<file path="config.mk">
export PLATFORM = ihp-sg13g2
export DESIGN_NAME = ps2_packet_assembler
export DESIGN_NICKNAME = d
export VERILOG_FILES = /design/src/rtl/ps2_pkg.sv /design/src/rtl/ps2_gap_timer.sv /design/src/rtl/ps2_packet_assembler.sv
export SDC_FILE = /design/constraint.sdc
export NUM_CORES = 1
export LEC_CHECK = 0
export ABC_AREA = 0
export ABC_CLOCK_PERIOD_IN_PS = 2200
export BUFFER_PORTS_ARGS = -buffer_cell sg13g2_buf_2
export CORE_UTILIZATION = 58
export DETAILED_ROUTE_END_ITERATION = 12
export PLACE_DENSITY_LB_ADDON = 0.15
export SYNTH_ARGS = -nofsm -noshare
export SYNTH_HDL_FRONTEND = slang
export SYNTH_SLANG_ARGS = --single-unit
</file>
<file path="constraint.sdc">
create_clock -name clk -period 2.2 [get_ports clk]
set_input_delay 0.44 -clock clk [delete_from_list [all_inputs] [get_ports clk]]
set_output_delay 0.44 -clock clk [all_outputs]
set_load 0.03 [all_outputs]
</file>
<file path="src/rtl/ps2_pkg.sv">
// ============================================================================
// ps2_pkg : shared types, defaults and width helper for the PS/2 packet framer
// Revision: 1.0
// ============================================================================
`default_nettype none

package ps2_pkg;

    typedef enum logic [0:0] {
        SEARCH  = 1'b0,
        COLLECT = 1'b1
    } ps2_state_e;

    localparam int BYTE_W_DEF    = 8;
    localparam int PKT_BYTES_DEF = 3;
    localparam int SYNC_BIT_DEF  = 3;

    // Index counter width; never below one bit so PKT_BYTES=2 still has a counter.
    function automatic int idx_width(input int n);
        return (n <= 2) ? 1 : $clog2(n);
    endfunction

endpackage

`default_nettype wire

</file>
<file path="src/rtl/ps2_gap_timer.sv">
// ============================================================================
// ps2_gap_timer : inter-byte idle counter; expire fires on the edge it reaches the limit
// Revision: 1.0
// ============================================================================
`default_nettype none

module ps2_gap_timer #(
    parameter int TIMEOUT_CYC = 1024
) (
    input  logic clk,
    input  logic reset,
    input  logic clear,
    input  logic enable,
    output logic expire
);

    localparam int CNT_W = $clog2(TIMEOUT_CYC + 1);

    logic [CNT_W-1:0] cnt_q;
    logic [CNT_W-1:0] cnt_d;

    always_comb begin
        cnt_d = cnt_q;
        if (clear) begin
            cnt_d = '0;
        end else if (enable) begin
            cnt_d = cnt_q + 1'b1;
        end
    end

    always_ff @(posedge clk) begin
        if (reset) begin
            cnt_q <= '0;
        end else begin
            cnt_q <= cnt_d;
        end
    end

    // Lookahead: the idle edge that takes the count to TIMEOUT_CYC is the abandon edge.
    assign expire = enable && !clear && (cnt_q == CNT_W'(TIMEOUT_CYC - 1));

endmodule

`default_nettype wire

</file>
<file path="src/rtl/ps2_packet_assembler.sv">
// ============================================================================
// ps2_packet_assembler : sync-aligned PKT_BYTES packet framer with held output.
// Optional inter-byte timeout enabled by defining PS2_PACKET_TIMEOUT_EN.
// Revision: 1.0
// ============================================================================
`default_nettype none

module ps2_packet_assembler
    import ps2_pkg::*;
#(
    parameter int BYTE_W      = BYTE_W_DEF,
    parameter int PKT_BYTES   = PKT_BYTES_DEF,
    parameter int SYNC_BIT    = SYNC_BIT_DEF,
    parameter int TIMEOUT_CYC = 1024
) (
    input  logic                        clk,
    input  logic                        reset,
    input  logic                        in_valid,
    input  logic [BYTE_W-1:0]           in,
    output logic [PKT_BYTES*BYTE_W-1:0] out_bytes,
    output logic                        done,
    output logic                        sync_drop,
    output logic                        timeout
);

    localparam int IDX_W = idx_width(PKT_BYTES);
    localparam int SH_W  = (PKT_BYTES - 1) * BYTE_W;

    ps2_state_e                  state_q, state_d;
    logic [IDX_W-1:0]            idx_q, idx_d;
    logic [SH_W-1:0]             shift_q, shift_d;
    logic [PKT_BYTES*BYTE_W-1:0] out_q, out_d;
    logic                        done_q, done_d;
    logic                        drop_q, drop_d;
    logic                        to_q, to_d;
    logic                        gap_expire;

`ifdef PS2_PACKET_TIMEOUT_EN
    ps2_gap_timer #(
        .TIMEOUT_CYC (TIMEOUT_CYC)
    ) u_gap_timer (
        .clk    (clk),
        .reset  (reset),
        .clear  ((state_q == SEARCH) || in_valid),
        .enable ((state_q == COLLECT) && !in_valid),
        .expire (gap_expire)
    );
`else
    assign gap_expire = 1'b0;
`endif

    always_comb begin
        state_d = state_q;
        idx_d   = idx_q;
        shift_d = shift_q;
        out_d   = out_q;
        done_d  = 1'b0;
        drop_d  = 1'b0;
        to_d    = 1'b0;
        if (in_valid) begin
            case (state_q)
                SEARCH: begin
                    if (in[SYNC_BIT]) begin
                        shift_d = SH_W'({shift_q, in});
                        idx_d   = IDX_W'(1);
                        state_d = COLLECT;
                    end else begin
                        drop_d = 1'b1;
                    end
                end
                COLLECT: begin
                    if (idx_q == IDX_W'(PKT_BYTES - 1)) begin
                        // Shift register holds bytes 0..N-2; the live byte completes it.
                        out_d   = {shift_q, in};
                        done_d  = 1'b1;
                        idx_d   = '0;
                        state_d = SEARCH;
                    end else begin
                        shift_d = SH_W'({shift_q, in});
                        idx_d   = idx_q + 1'b1;
                    end
                end
                default: state_d = SEARCH;
            endcase
        end else if (gap_expire) begin
            idx_d   = '0;
            state_d = SEARCH;
            to_d    = 1'b1;
        end
    end

    always_ff @(posedge clk) begin
        if (reset) begin
            state_q <= SEARCH;
            idx_q   <= '0;
            shift_q <= '0;
            out_q   <= '0;
            done_q  <= 1'b0;
            drop_q  <= 1'b0;
            to_q    <= 1'b0;
        end else begin
            state_q <= state_d;
            idx_q   <= idx_d;
            shift_q <= shift_d;
            out_q   <= out_d;
            done_q  <= done_d;
            drop_q  <= drop_d;
            to_q    <= to_d;
        end
    end

    assign out_bytes = out_q;
    assign done      = done_q;
    assign sync_drop = drop_q;
    assign timeout   = to_q;

endmodule

`default_nettype wire

</file>
Yosys cells after proc, flatten, opt, wreduce, memory -nomap -nowiden
Cells that the tools add are included.
Cells by class
  $add $sub $neg: 1
  eq/ne operators: 3
  mux-type cells: 13
  bitwise gates (word level): 2
  reductions and logical operators: 5
Operator list (number)
  $mux W16: 2
  $pmux W16 S2: 1
  $mux W2: 3
  $reduce_and A3 Y1: 2
  $reduce_or A3 Y1: 2
  $mux W1: 5
  $ne A2 B2 Y1 const B: 2
  $pmux W2 S2: 1
  $add A2 B1 Y2 const B: 1
  $eq A2 B2 Y1 const B: 1
  $not A1 Y1: 2
  $pmux W1 S2: 1
  $reduce_and A2 Y1: 1
Storage, ports and cells
  register bits after elaboration: 45
  input bits: 11
  output and inout bits: 27
  logic and storage cells: 30

Depth between registers and ports, before layout
Gate-level depths: netlist of run 1.
  word-level depth: 4
  mapped depth: 6

Worst setup path after synthesis of run 1
Ideal clock, no wire load.
  path kind: input to register
  start point: input port in[3]
  end point: register shift_q[15]
  library setup time: 122 ps
  arrival time: 915 ps
  data required time: 2078 ps
  setup slack: 1163 ps
  stages on the path: 4
  path buffers: 1
  path through: o21ai_1 > a21o_1 > buf_8 > mux2_1
Between the ends
  cells in the longest elaborated chain, start to end: 2
RTL lines
  start, declared: line ps2_packet_assembler.sv:19  | input logic [BYTE_W-1:0] in,
  $ne A2 B2 Y1 (no line)
  $reduce_and A3 Y1 (no line)
  end signal, assigned: line ps2_packet_assembler.sv:104  | shift_q <= shift_d;
  end, declared: line ps2_packet_assembler.sv:31  | logic [SH_W-1:0] shift_q, shift_d;
No other way between the ends.
A chain may end at the register's enable or synchronous reset.

Worst setup path in the final report of run 1
  start point: register idx_q[1]
  end point: register out_q[20] (netlist: out_bytes[20])
Between the ends
  cells in the longest elaborated chain, start to end: 2
RTL lines
  start, declared: line ps2_packet_assembler.sv:30  | logic [IDX_W-1:0] idx_q, idx_d;
  start signal, assigned: line ps2_packet_assembler.sv:103  | idx_q <= idx_d;
  $eq A2 B2 Y1: line ps2_packet_assembler.sv:72  | if (idx_q == IDX_W'(PKT_BYTES - 1)) begin
  $reduce_and A3 Y1 (no line)
  end signal, assigned: line ps2_packet_assembler.sv:105  | out_q <= out_d;
  end, declared: line ps2_packet_assembler.sv:32  | logic [PKT_BYTES*BYTE_W-1:0] out_q, out_d;
No other way between the ends.

==> metrics.cfg, run 1 <==
[power]
logic_pwr_share_pct = 5.3
share_seq_of_total_power_pct = 73.1
max-vdd-ir-drop_uv = 4400
ratio_of_total_power_to_cell_area_nw_per_um2 = 340
total_leakage_power_nw = 133
power.switching_w = 0.000235
p_int_w = 0.00131
pwr-share-clk_pct = 21.6
power.share.switching_pct = 15.2
design_power_total_w = 0.00155

[cts]
postCtsSetupRepairBufs = 0
cts_hold_buffers = 0
cts_max_path_buffers = 2
cts_tree = built
ctsHtreeMaxLevel = 3
cts_made_buffers = 9
clkLatencyLatePin_ns = 0.23
cell_chosen_for_the_clock_root = sg13g2_buf_4
count_of_clock_tree_sinks = 45
clk_pin_slew_ns = 0.05
post_cts_resize_count = 0

[placed_design]
placed_cell_area_sq_um = 4410
detailedPlacementHpwl_mm = 5.12
portBuffers = 36
gp_routability_congestion = 0.468

[route]
route.vias.total = 1612
wire_per_inst_microns = 22.2
avgViaCountPerCell = 5.45
drt_iter0_drc = 48
ant_nets = 0
finalWirelength_mm = 6.57
remaining_drcs = 0
first_pass_iters = 4

[critical_path]
critical_path.max_fanout = 8
crit_type = reg2reg
cpMostUsedCell = sg13g2_buf_1
startpoint_type_of_the_worst_setup_path = flip-flop
data_arrival_critical_path_ns = 1.32
worstPathCellList = nor2b_2 > buf_1 > buf_1 > buf_1 > nand3_1 > a21oi_1
cp_num_buf_inv = 3
crit_path_top_delay_cell = sg13g2_dfrbpq_1
crit_required_ns = 2.31
critical_path.endpoint_type = flip-flop
crit_family = buffers and inverters
crit_path_max_incr_delay_ns = 0.22

[sta]
max_clock_freq_mhz = 821
timing_max_transition_violations_final = 0
fin_setup_tns_ns = 0
timing.clock.skew_ns = 0.00592
tightestPinTransition_ns = 0.197
setup_viol = 0
drv_fanout = 0
final_min_period_over_clock_period_pct = 55.4
total_count_of_hold_check_failures_in_the_final_report = 0
max-slew-margin-rel_pct = 92.2
grt_setup_unrepaired = false
finalCriticalPeriod_ns = 1.22

[layout]
design.final.nets = 306
antenna_cells_inserted = 0
nFillCells = 334
drive_gt1_share_pct = 16.6
areaGrowthSynthToFinish_pct = 18.0
final_cell_area_sq_um = 4550
leading_cell_types_in_the_layout_fill_and_taps_excluded = sg13g2_dfrbpq_1 (45), sg13g2_tiehi (45), sg13g2_buf_2 (36)

[floorplan]
number_of_placed_i_o_pins = 38
floorplan.die.height_microns = 117
tapCellCount = 0
num_rows = 21
floorplan.die_area_sq_um = 13600
dieWidth_microns = 117
initial_utilization_pct = 59.9
floorplan.core_area_sq_um = 6440

[grt]
grt.metal2_usage_pct = 18.5
globalRoutemetal4Util_pct = 0
grt.total_usage_pct = 7.06
wire_length_of_the_first_global_routing_pass_mm = 10.6
grt_overflow_total = 0
maximum_number_of_pins_on_one_net_before_global_route_repair = 9
grt_peak_use_layer = Metal2
antenna_violations_before_repair = 0
grt_use_metal3_pct = 10.8
grt_pass1_vias = 1732

[logic_synthesis]
yosysWarningCount = 1
synth_seq_area_share_pct = 57.1
syn_area_per_cell_sq_um = 19.0
synth.lib_cells_used.distinct = 27
ys_ff_latch = 45
netlist_area_sq_um = 3860
syn_inst = 203

[hold_path]
hold_path_class = reg2reg

[outcome]
outcome = finished, final reports clean

[flow_run]
drv_cap = 0

==> path summary, 6_finish.rpt <==
path	start	to	slack, ns	cells after the start
setup / recovery	idx_q[1]	out_bytes[20]	0.98	6
hold / removal	shift_q[1]	out_bytes[9]	0.31	2
setup reg to reg	idx_q[1]	out_bytes[20]	0.98	6
hold reg to reg	shift_q[1]	out_bytes[9]	0.31	2
==> worst register-to-register path: stages (launching register included) <==
cell and delay (ns):
sg13g2_dfrbpq_1 0.22, sg13g2_nor2b_2 0.13, sg13g2_buf_1 0.18, sg13g2_buf_1 0.19
sg13g2_buf_1 0.17, sg13g2_nand3_1 0.13, sg13g2_a21oi_1 0.08
==> cell families after synthesis <==
group | synth area share [%]
multiplexers | 7.52
buffers and inverters | 7.01
other | 0.376
AO/OA/AOI/OAI | 13.9
flip-flops | 57.1
AND/OR/NAND/NOR | 14.1
==> layout make-up <==
type | count | area (sq um) | share of cell area (%)
repair buffers | 58 | 486 | 10.7
inverters | 2 | 10.9 | 0.239
clock inverters | 3 | 16.3 | 0.359
tie cells | 46 | 334 | 7.33
multi-input cells | 133 | 1370 | 30.1
flip-flops and latches | 45 | 2200 | 48.4
clock buffers | 9 | 131 | 2.87
==> power by group through the flow <==
stage | Sequential, W | Combinational (W) | Clock, W
after global routing | 0.00113 | 0.0000904 | 0.000374
after floorplan | 0.00114 | 0.0000708 | 0
final | 0.00113 | 0.0000818 | 0.000334
after detailed placement | 0.00115 | 0.0000799 | 0
after global placement | 0.00115 | 0.0000793 | 0
after CTS | 0.00113 | 0.0000804 | 0.000343
==> registers in the layout (all words and copies together), names as in the netlist <==
| name | cells |
|---|---|
| out_bytes | 24 |
| idx_q | 2 |
| shift_q | 16 |
| sync_drop | 1 |
| done | 1 |
| state_q | 1 |
==> routing by layer <==
layer | share of wire [%] | routed length, microns
Metal2 | 55 | 3650
Metal3 | 44 | 2860
Metal4 | 1.0 | 66
Metal5 | 0 | 0
==> per-stage QoR <==
step,utilization [%],setup slack (ns),hold slack (ns),instances
final,70.7,0.981,0.306,296
after global routing,70.7,0.870,0.324,296
after CTS,70.7,0.983,0.304,296
after detailed placement,68.4,0.797,0.294,284
after global placement,68.4,0.831,0.294,284
after floorplan,-,1.16,0.276,247
==> cell usage after synthesis <==
library cell     count  area, sq um
sg13g2_a21o_1        1         12.7
sg13g2_a21oi_1      27          245
sg13g2_a21oi_2       1         14.5
sg13g2_a221oi_1      1         14.5
sg13g2_a22oi_1       2         21.7
sg13g2_and2_1        1         9.07
sg13g2_buf_1         4         29.0
sg13g2_buf_16        1         45.4
sg13g2_buf_2        12          109
sg13g2_buf_4         2         29.0
sg13g2_buf_8         2         47.2
sg13g2_dfrbpq_1     45         2200
sg13g2_inv_1         2         10.9
sg13g2_mux2_1       16          290
sg13g2_nand2_1       2         14.5
sg13g2_nand2_2       1         10.9
sg13g2_nand2b_1      1         9.07
sg13g2_nand3_1      24          218
sg13g2_nor2_1        3         21.8
sg13g2_nor2b_1      24          218
sg13g2_nor2b_2       1         12.7
sg13g2_nor3_1        1         9.07
sg13g2_nor4_1        1         10.9
sg13g2_o21ai_1      25          227
sg13g2_or2_2         1         10.9
sg13g2_tiehi         1         7.26
sg13g2_tielo         1         7.26
Power figures use the tool's default switching activity.
==> run 2, diff against run 1 <==
Settings changed: ABC_AREA 0 to 1, ABC_CLOCK_PERIOD_IN_PS 2200 to 1100, CORE_UTILIZATION 58 to 50.
Clock period 2.2 ns to 1.1 ns, I/O delays scaled along.
==> metrics.cfg, run 2 <==
[outcome]
outcome = finished, final reports clean

[logic_synthesis]
netlist_area_sq_um = 3900  ; +0.94%
ys_dominant_reg_cell = sg13g2_dfrbpq_1
synth_comb_area_leader = simple AND/OR/NAND/NOR gates
yosysTopAreaCellShare_pct = 56.6  ; -0.53 points
synthMostInstantiatedCell = sg13g2_nand2_1
synth_simple_gate_area_share_pct = 35.5  ; +21 points
yosysWarningCount = 1  ; unchanged
syn_inst = 265  ; +31%
syn_area_per_cell_sq_um = 14.7  ; -23%
synthXorXnorAreaFrac_pct = 0  ; unchanged
ys_ff_latch = 45  ; unchanged
synth.lib_cells_used.distinct = 22  ; -19%
synth.largest_area_cell = sg13g2_dfrbpq_1
synth_seq_area_share_pct = 56.6  ; -0.53 points
yosys-top-cells-count = sg13g2_nand2_1 (75), sg13g2_nor2_1 (50), sg13g2_dfrbpq_1 (45), sg13g2_inv_1 (26), sg13g2_nand3_1 (18)
synth.mux.area_fraction_pct = 0  ; -7.5 points
yosys-top-cells-area = sg13g2_dfrbpq_1 (57%), sg13g2_nand2_1 (14%), sg13g2_nor2_1 (9.3%)
synth_compound_area_share_pct = 0.699  ; -13 points

[route]
metal2Wirelength_mm = 3.64  ; about the same
finalWirelength_mm = 6.51  ; -1.0%
top_signal_layer_used = Metal4
metal3_routed_length_mm = 2.81  ; -1.9%
first_pass_iters = 4  ; unchanged
metal4RoutedLength_microns = 55  ; -17%
drt_iter0_drc = 84  ; +75%
ant_nets = 0  ; unchanged
remaining_drcs = 0  ; unchanged
wire_per_inst_microns = 17.7  ; -20%
avgViaCountPerCell = 4.76  ; -13%
route.vias.total = 1747  ; +8.4%

[sta]
final_min_period_over_clock_period_pct = 87.2  ; +32 points
timing.clock.skew_ns = 0.00493  ; -0.000993 ns
fin_setup_tns_ns = 0  ; unchanged
setup_viol = 0  ; unchanged
total_count_of_hold_check_failures_in_the_final_report = 0  ; unchanged
timing_max_transition_violations_final = 0  ; unchanged
max_clock_freq_mhz = 1040  ; +27%
setup_slack_ns = 0.140  ; -0.841 ns
tightestPinTransition_ns = 0.169  ; -0.0275 ns
max-slew-margin-rel_pct = 93.3  ; +1.1 points
drv_fanout = 0  ; unchanged
finalCriticalPeriod_ns = 0.960  ; -0.259 ns
grt_setup_unrepaired = false

[power]
ratio_of_total_power_to_cell_area_nw_per_um2 = 663  ; +95%
max-vdd-ir-drop_uv = 4670  ; +6.2%
total_leakage_power_nw = 172  ; +30%

[critical_path]
critical_path.endpoint_type = flip-flop
crit_family = buffers and inverters
crit_path_top_delay_cell = sg13g2_dfrbpq_1
cp_num_buf_inv = 3  ; unchanged
data_arrival_critical_path_ns = 1.07  ; -0.25 ns
crit_type = reg2reg
cpMostUsedCell = sg13g2_nand2_1
crit_required_ns = 1.21  ; -1.10 ns
crit_path_max_incr_delay_ns = 0.22  ; about the same
startpoint_type_of_the_worst_setup_path = flip-flop
critical_path.max_fanout = 7  ; -1
worstPathCellList = inv_1 > nor3_2 > buf_8 > buf_1 > nand2_1 > nand2_1 > nor2_1

[placed_design]
portBuffers = 36  ; unchanged
gp_routability_congestion = 0.471  ; +0.71%
dp_worst_setup_slack_ns = 0.0793  ; -0.717 ns
detailedPlacementHpwl_mm = 5.15  ; +0.62%

[cts]
cts_tree = built
count_of_clock_tree_sinks = 45  ; unchanged
cts_made_buffers = 9  ; unchanged
cts_max_path_buffers = 2  ; unchanged
clkLatencyLatePin_ns = 0.23  ; about the same
ctsHtreeMaxLevel = 3  ; unchanged
clk_pin_slew_ns = 0.04  ; about the same
cell_chosen_for_the_clock_root = sg13g2_buf_4

[layout]
drive_gt1_share_pct = 19.1  ; +2.5 points
largest_register_ffs = 24  ; unchanged
areaGrowthSynthToFinish_pct = 24.6
design.final.nets = 377  ; +23%
leading_cell_types_in_the_layout_fill_and_taps_excluded = sg13g2_nand2_1 (75), sg13g2_nor2_1 (50), sg13g2_tiehi (45)
layout_commonest_cell = sg13g2_nand2_1
antenna_cells_inserted = 0  ; unchanged

[floorplan]
floorplan.die.height_microns = 123  ; +5.7%
dieWidth_microns = 123  ; +5.7%
tapCellCount = 0  ; unchanged
floorplan.core_area_sq_um = 7300  ; +13%
num_rows = 22  ; +4.8%
initial_utilization_pct = 53.3  ; -6.6 points
floorplan.die_area_sq_um = 15200  ; +12%
number_of_placed_i_o_pins = 38  ; unchanged

[grt]
wire_length_of_the_first_global_routing_pass_mm = 10.8  ; +2.1%
grt_overflow_total = 0  ; unchanged
grt.total_usage_pct = 6.30  ; -0.76 points
maximum_number_of_pins_on_one_net_before_global_route_repair = 9  ; unchanged
antenna_violations_before_repair = 0  ; unchanged
grt_pass1_vias = 1822  ; +5.2%

[flow_run]
drv_cap = 0  ; unchanged

[hold_path]
hold_path_class = in2reg

## run 2: cell types whose count changed after synthesis, moves of 6 or more
cell	delta
sg13g2_o21ai_1	-23
sg13g2_nand3_1	-6
sg13g2_nand2_1	+73
sg13g2_inv_1	+24
sg13g2_buf_2	-7
sg13g2_nor2_1	+47
sg13g2_a21oi_1	-26
sg13g2_mux2_1	-16
sg13g2_nor2b_1	-9
sg13g2_nand2_2	+6
## run 2: where the power goes
part / switching (W) / internal [W]
Clock: 0.000358 / 0.000309
Sequential: 0.0000167 / 0.00228
Combinational: 0.000146 / 0.000107
## run 2: final timing paths
check | from | endpoint | slack (ns) | cells after the start
hold reg to reg | shift_q[3] | shift_q[3] | 0.30 | 2
setup reg to reg | idx_q[1] | out_bytes[9] | 0.14 | 7
hold / removal | reset | state_q | 0.14 | 2
setup / recovery | idx_q[1] | out_bytes[9] | 0.14 | 7
## run 2: cells by family after synthesis
kind of cell           count (synthesis)
other                                  2
flip-flops                            45
buffers and inverters                 41
AND/OR/NAND/NOR                      174
AO/OA/AOI/OAI                          3
## run 2: per-layer routing
metal / GRT usage [%] / vias to the layer above
Metal5: 0 / -
Metal4: 0 / 0
Metal3: 9.52 / 11
Metal2: 16.6 / 750
Metal1: - / 986
## run 2: metrics by stage
step	hold slack (ns)	total power (W)	instance area [sq um]	utilization, %	std cells
after floorplan	0.270	0.00250	4210	-	309
after global placement	0.286	0.00257	4710	64.4	355
after detailed placement	0.285	0.00258	4710	64.4	355
after CTS	0.132	0.00324	4850	66.4	367
after global routing	0.125	0.00334	4860	66.5	367
final	0.141	0.00322	4860	66.5	367
## run 2: area by class of cell
cell class,count,area (sq um)
timing repair buffer,60,610
fill,390,2450
clock buffer,9,131
tie,46,334
multi-input combinational,177,1410
clock inverter,3,16.3
sequential,45,2210
inverter,27,149
## run 2: timing repair
item	4_1_cts	5_1_grt
resized for setup	0	1
setup buffers	0	0
hold buffers	0	0
setup endpoints to repair	0	3
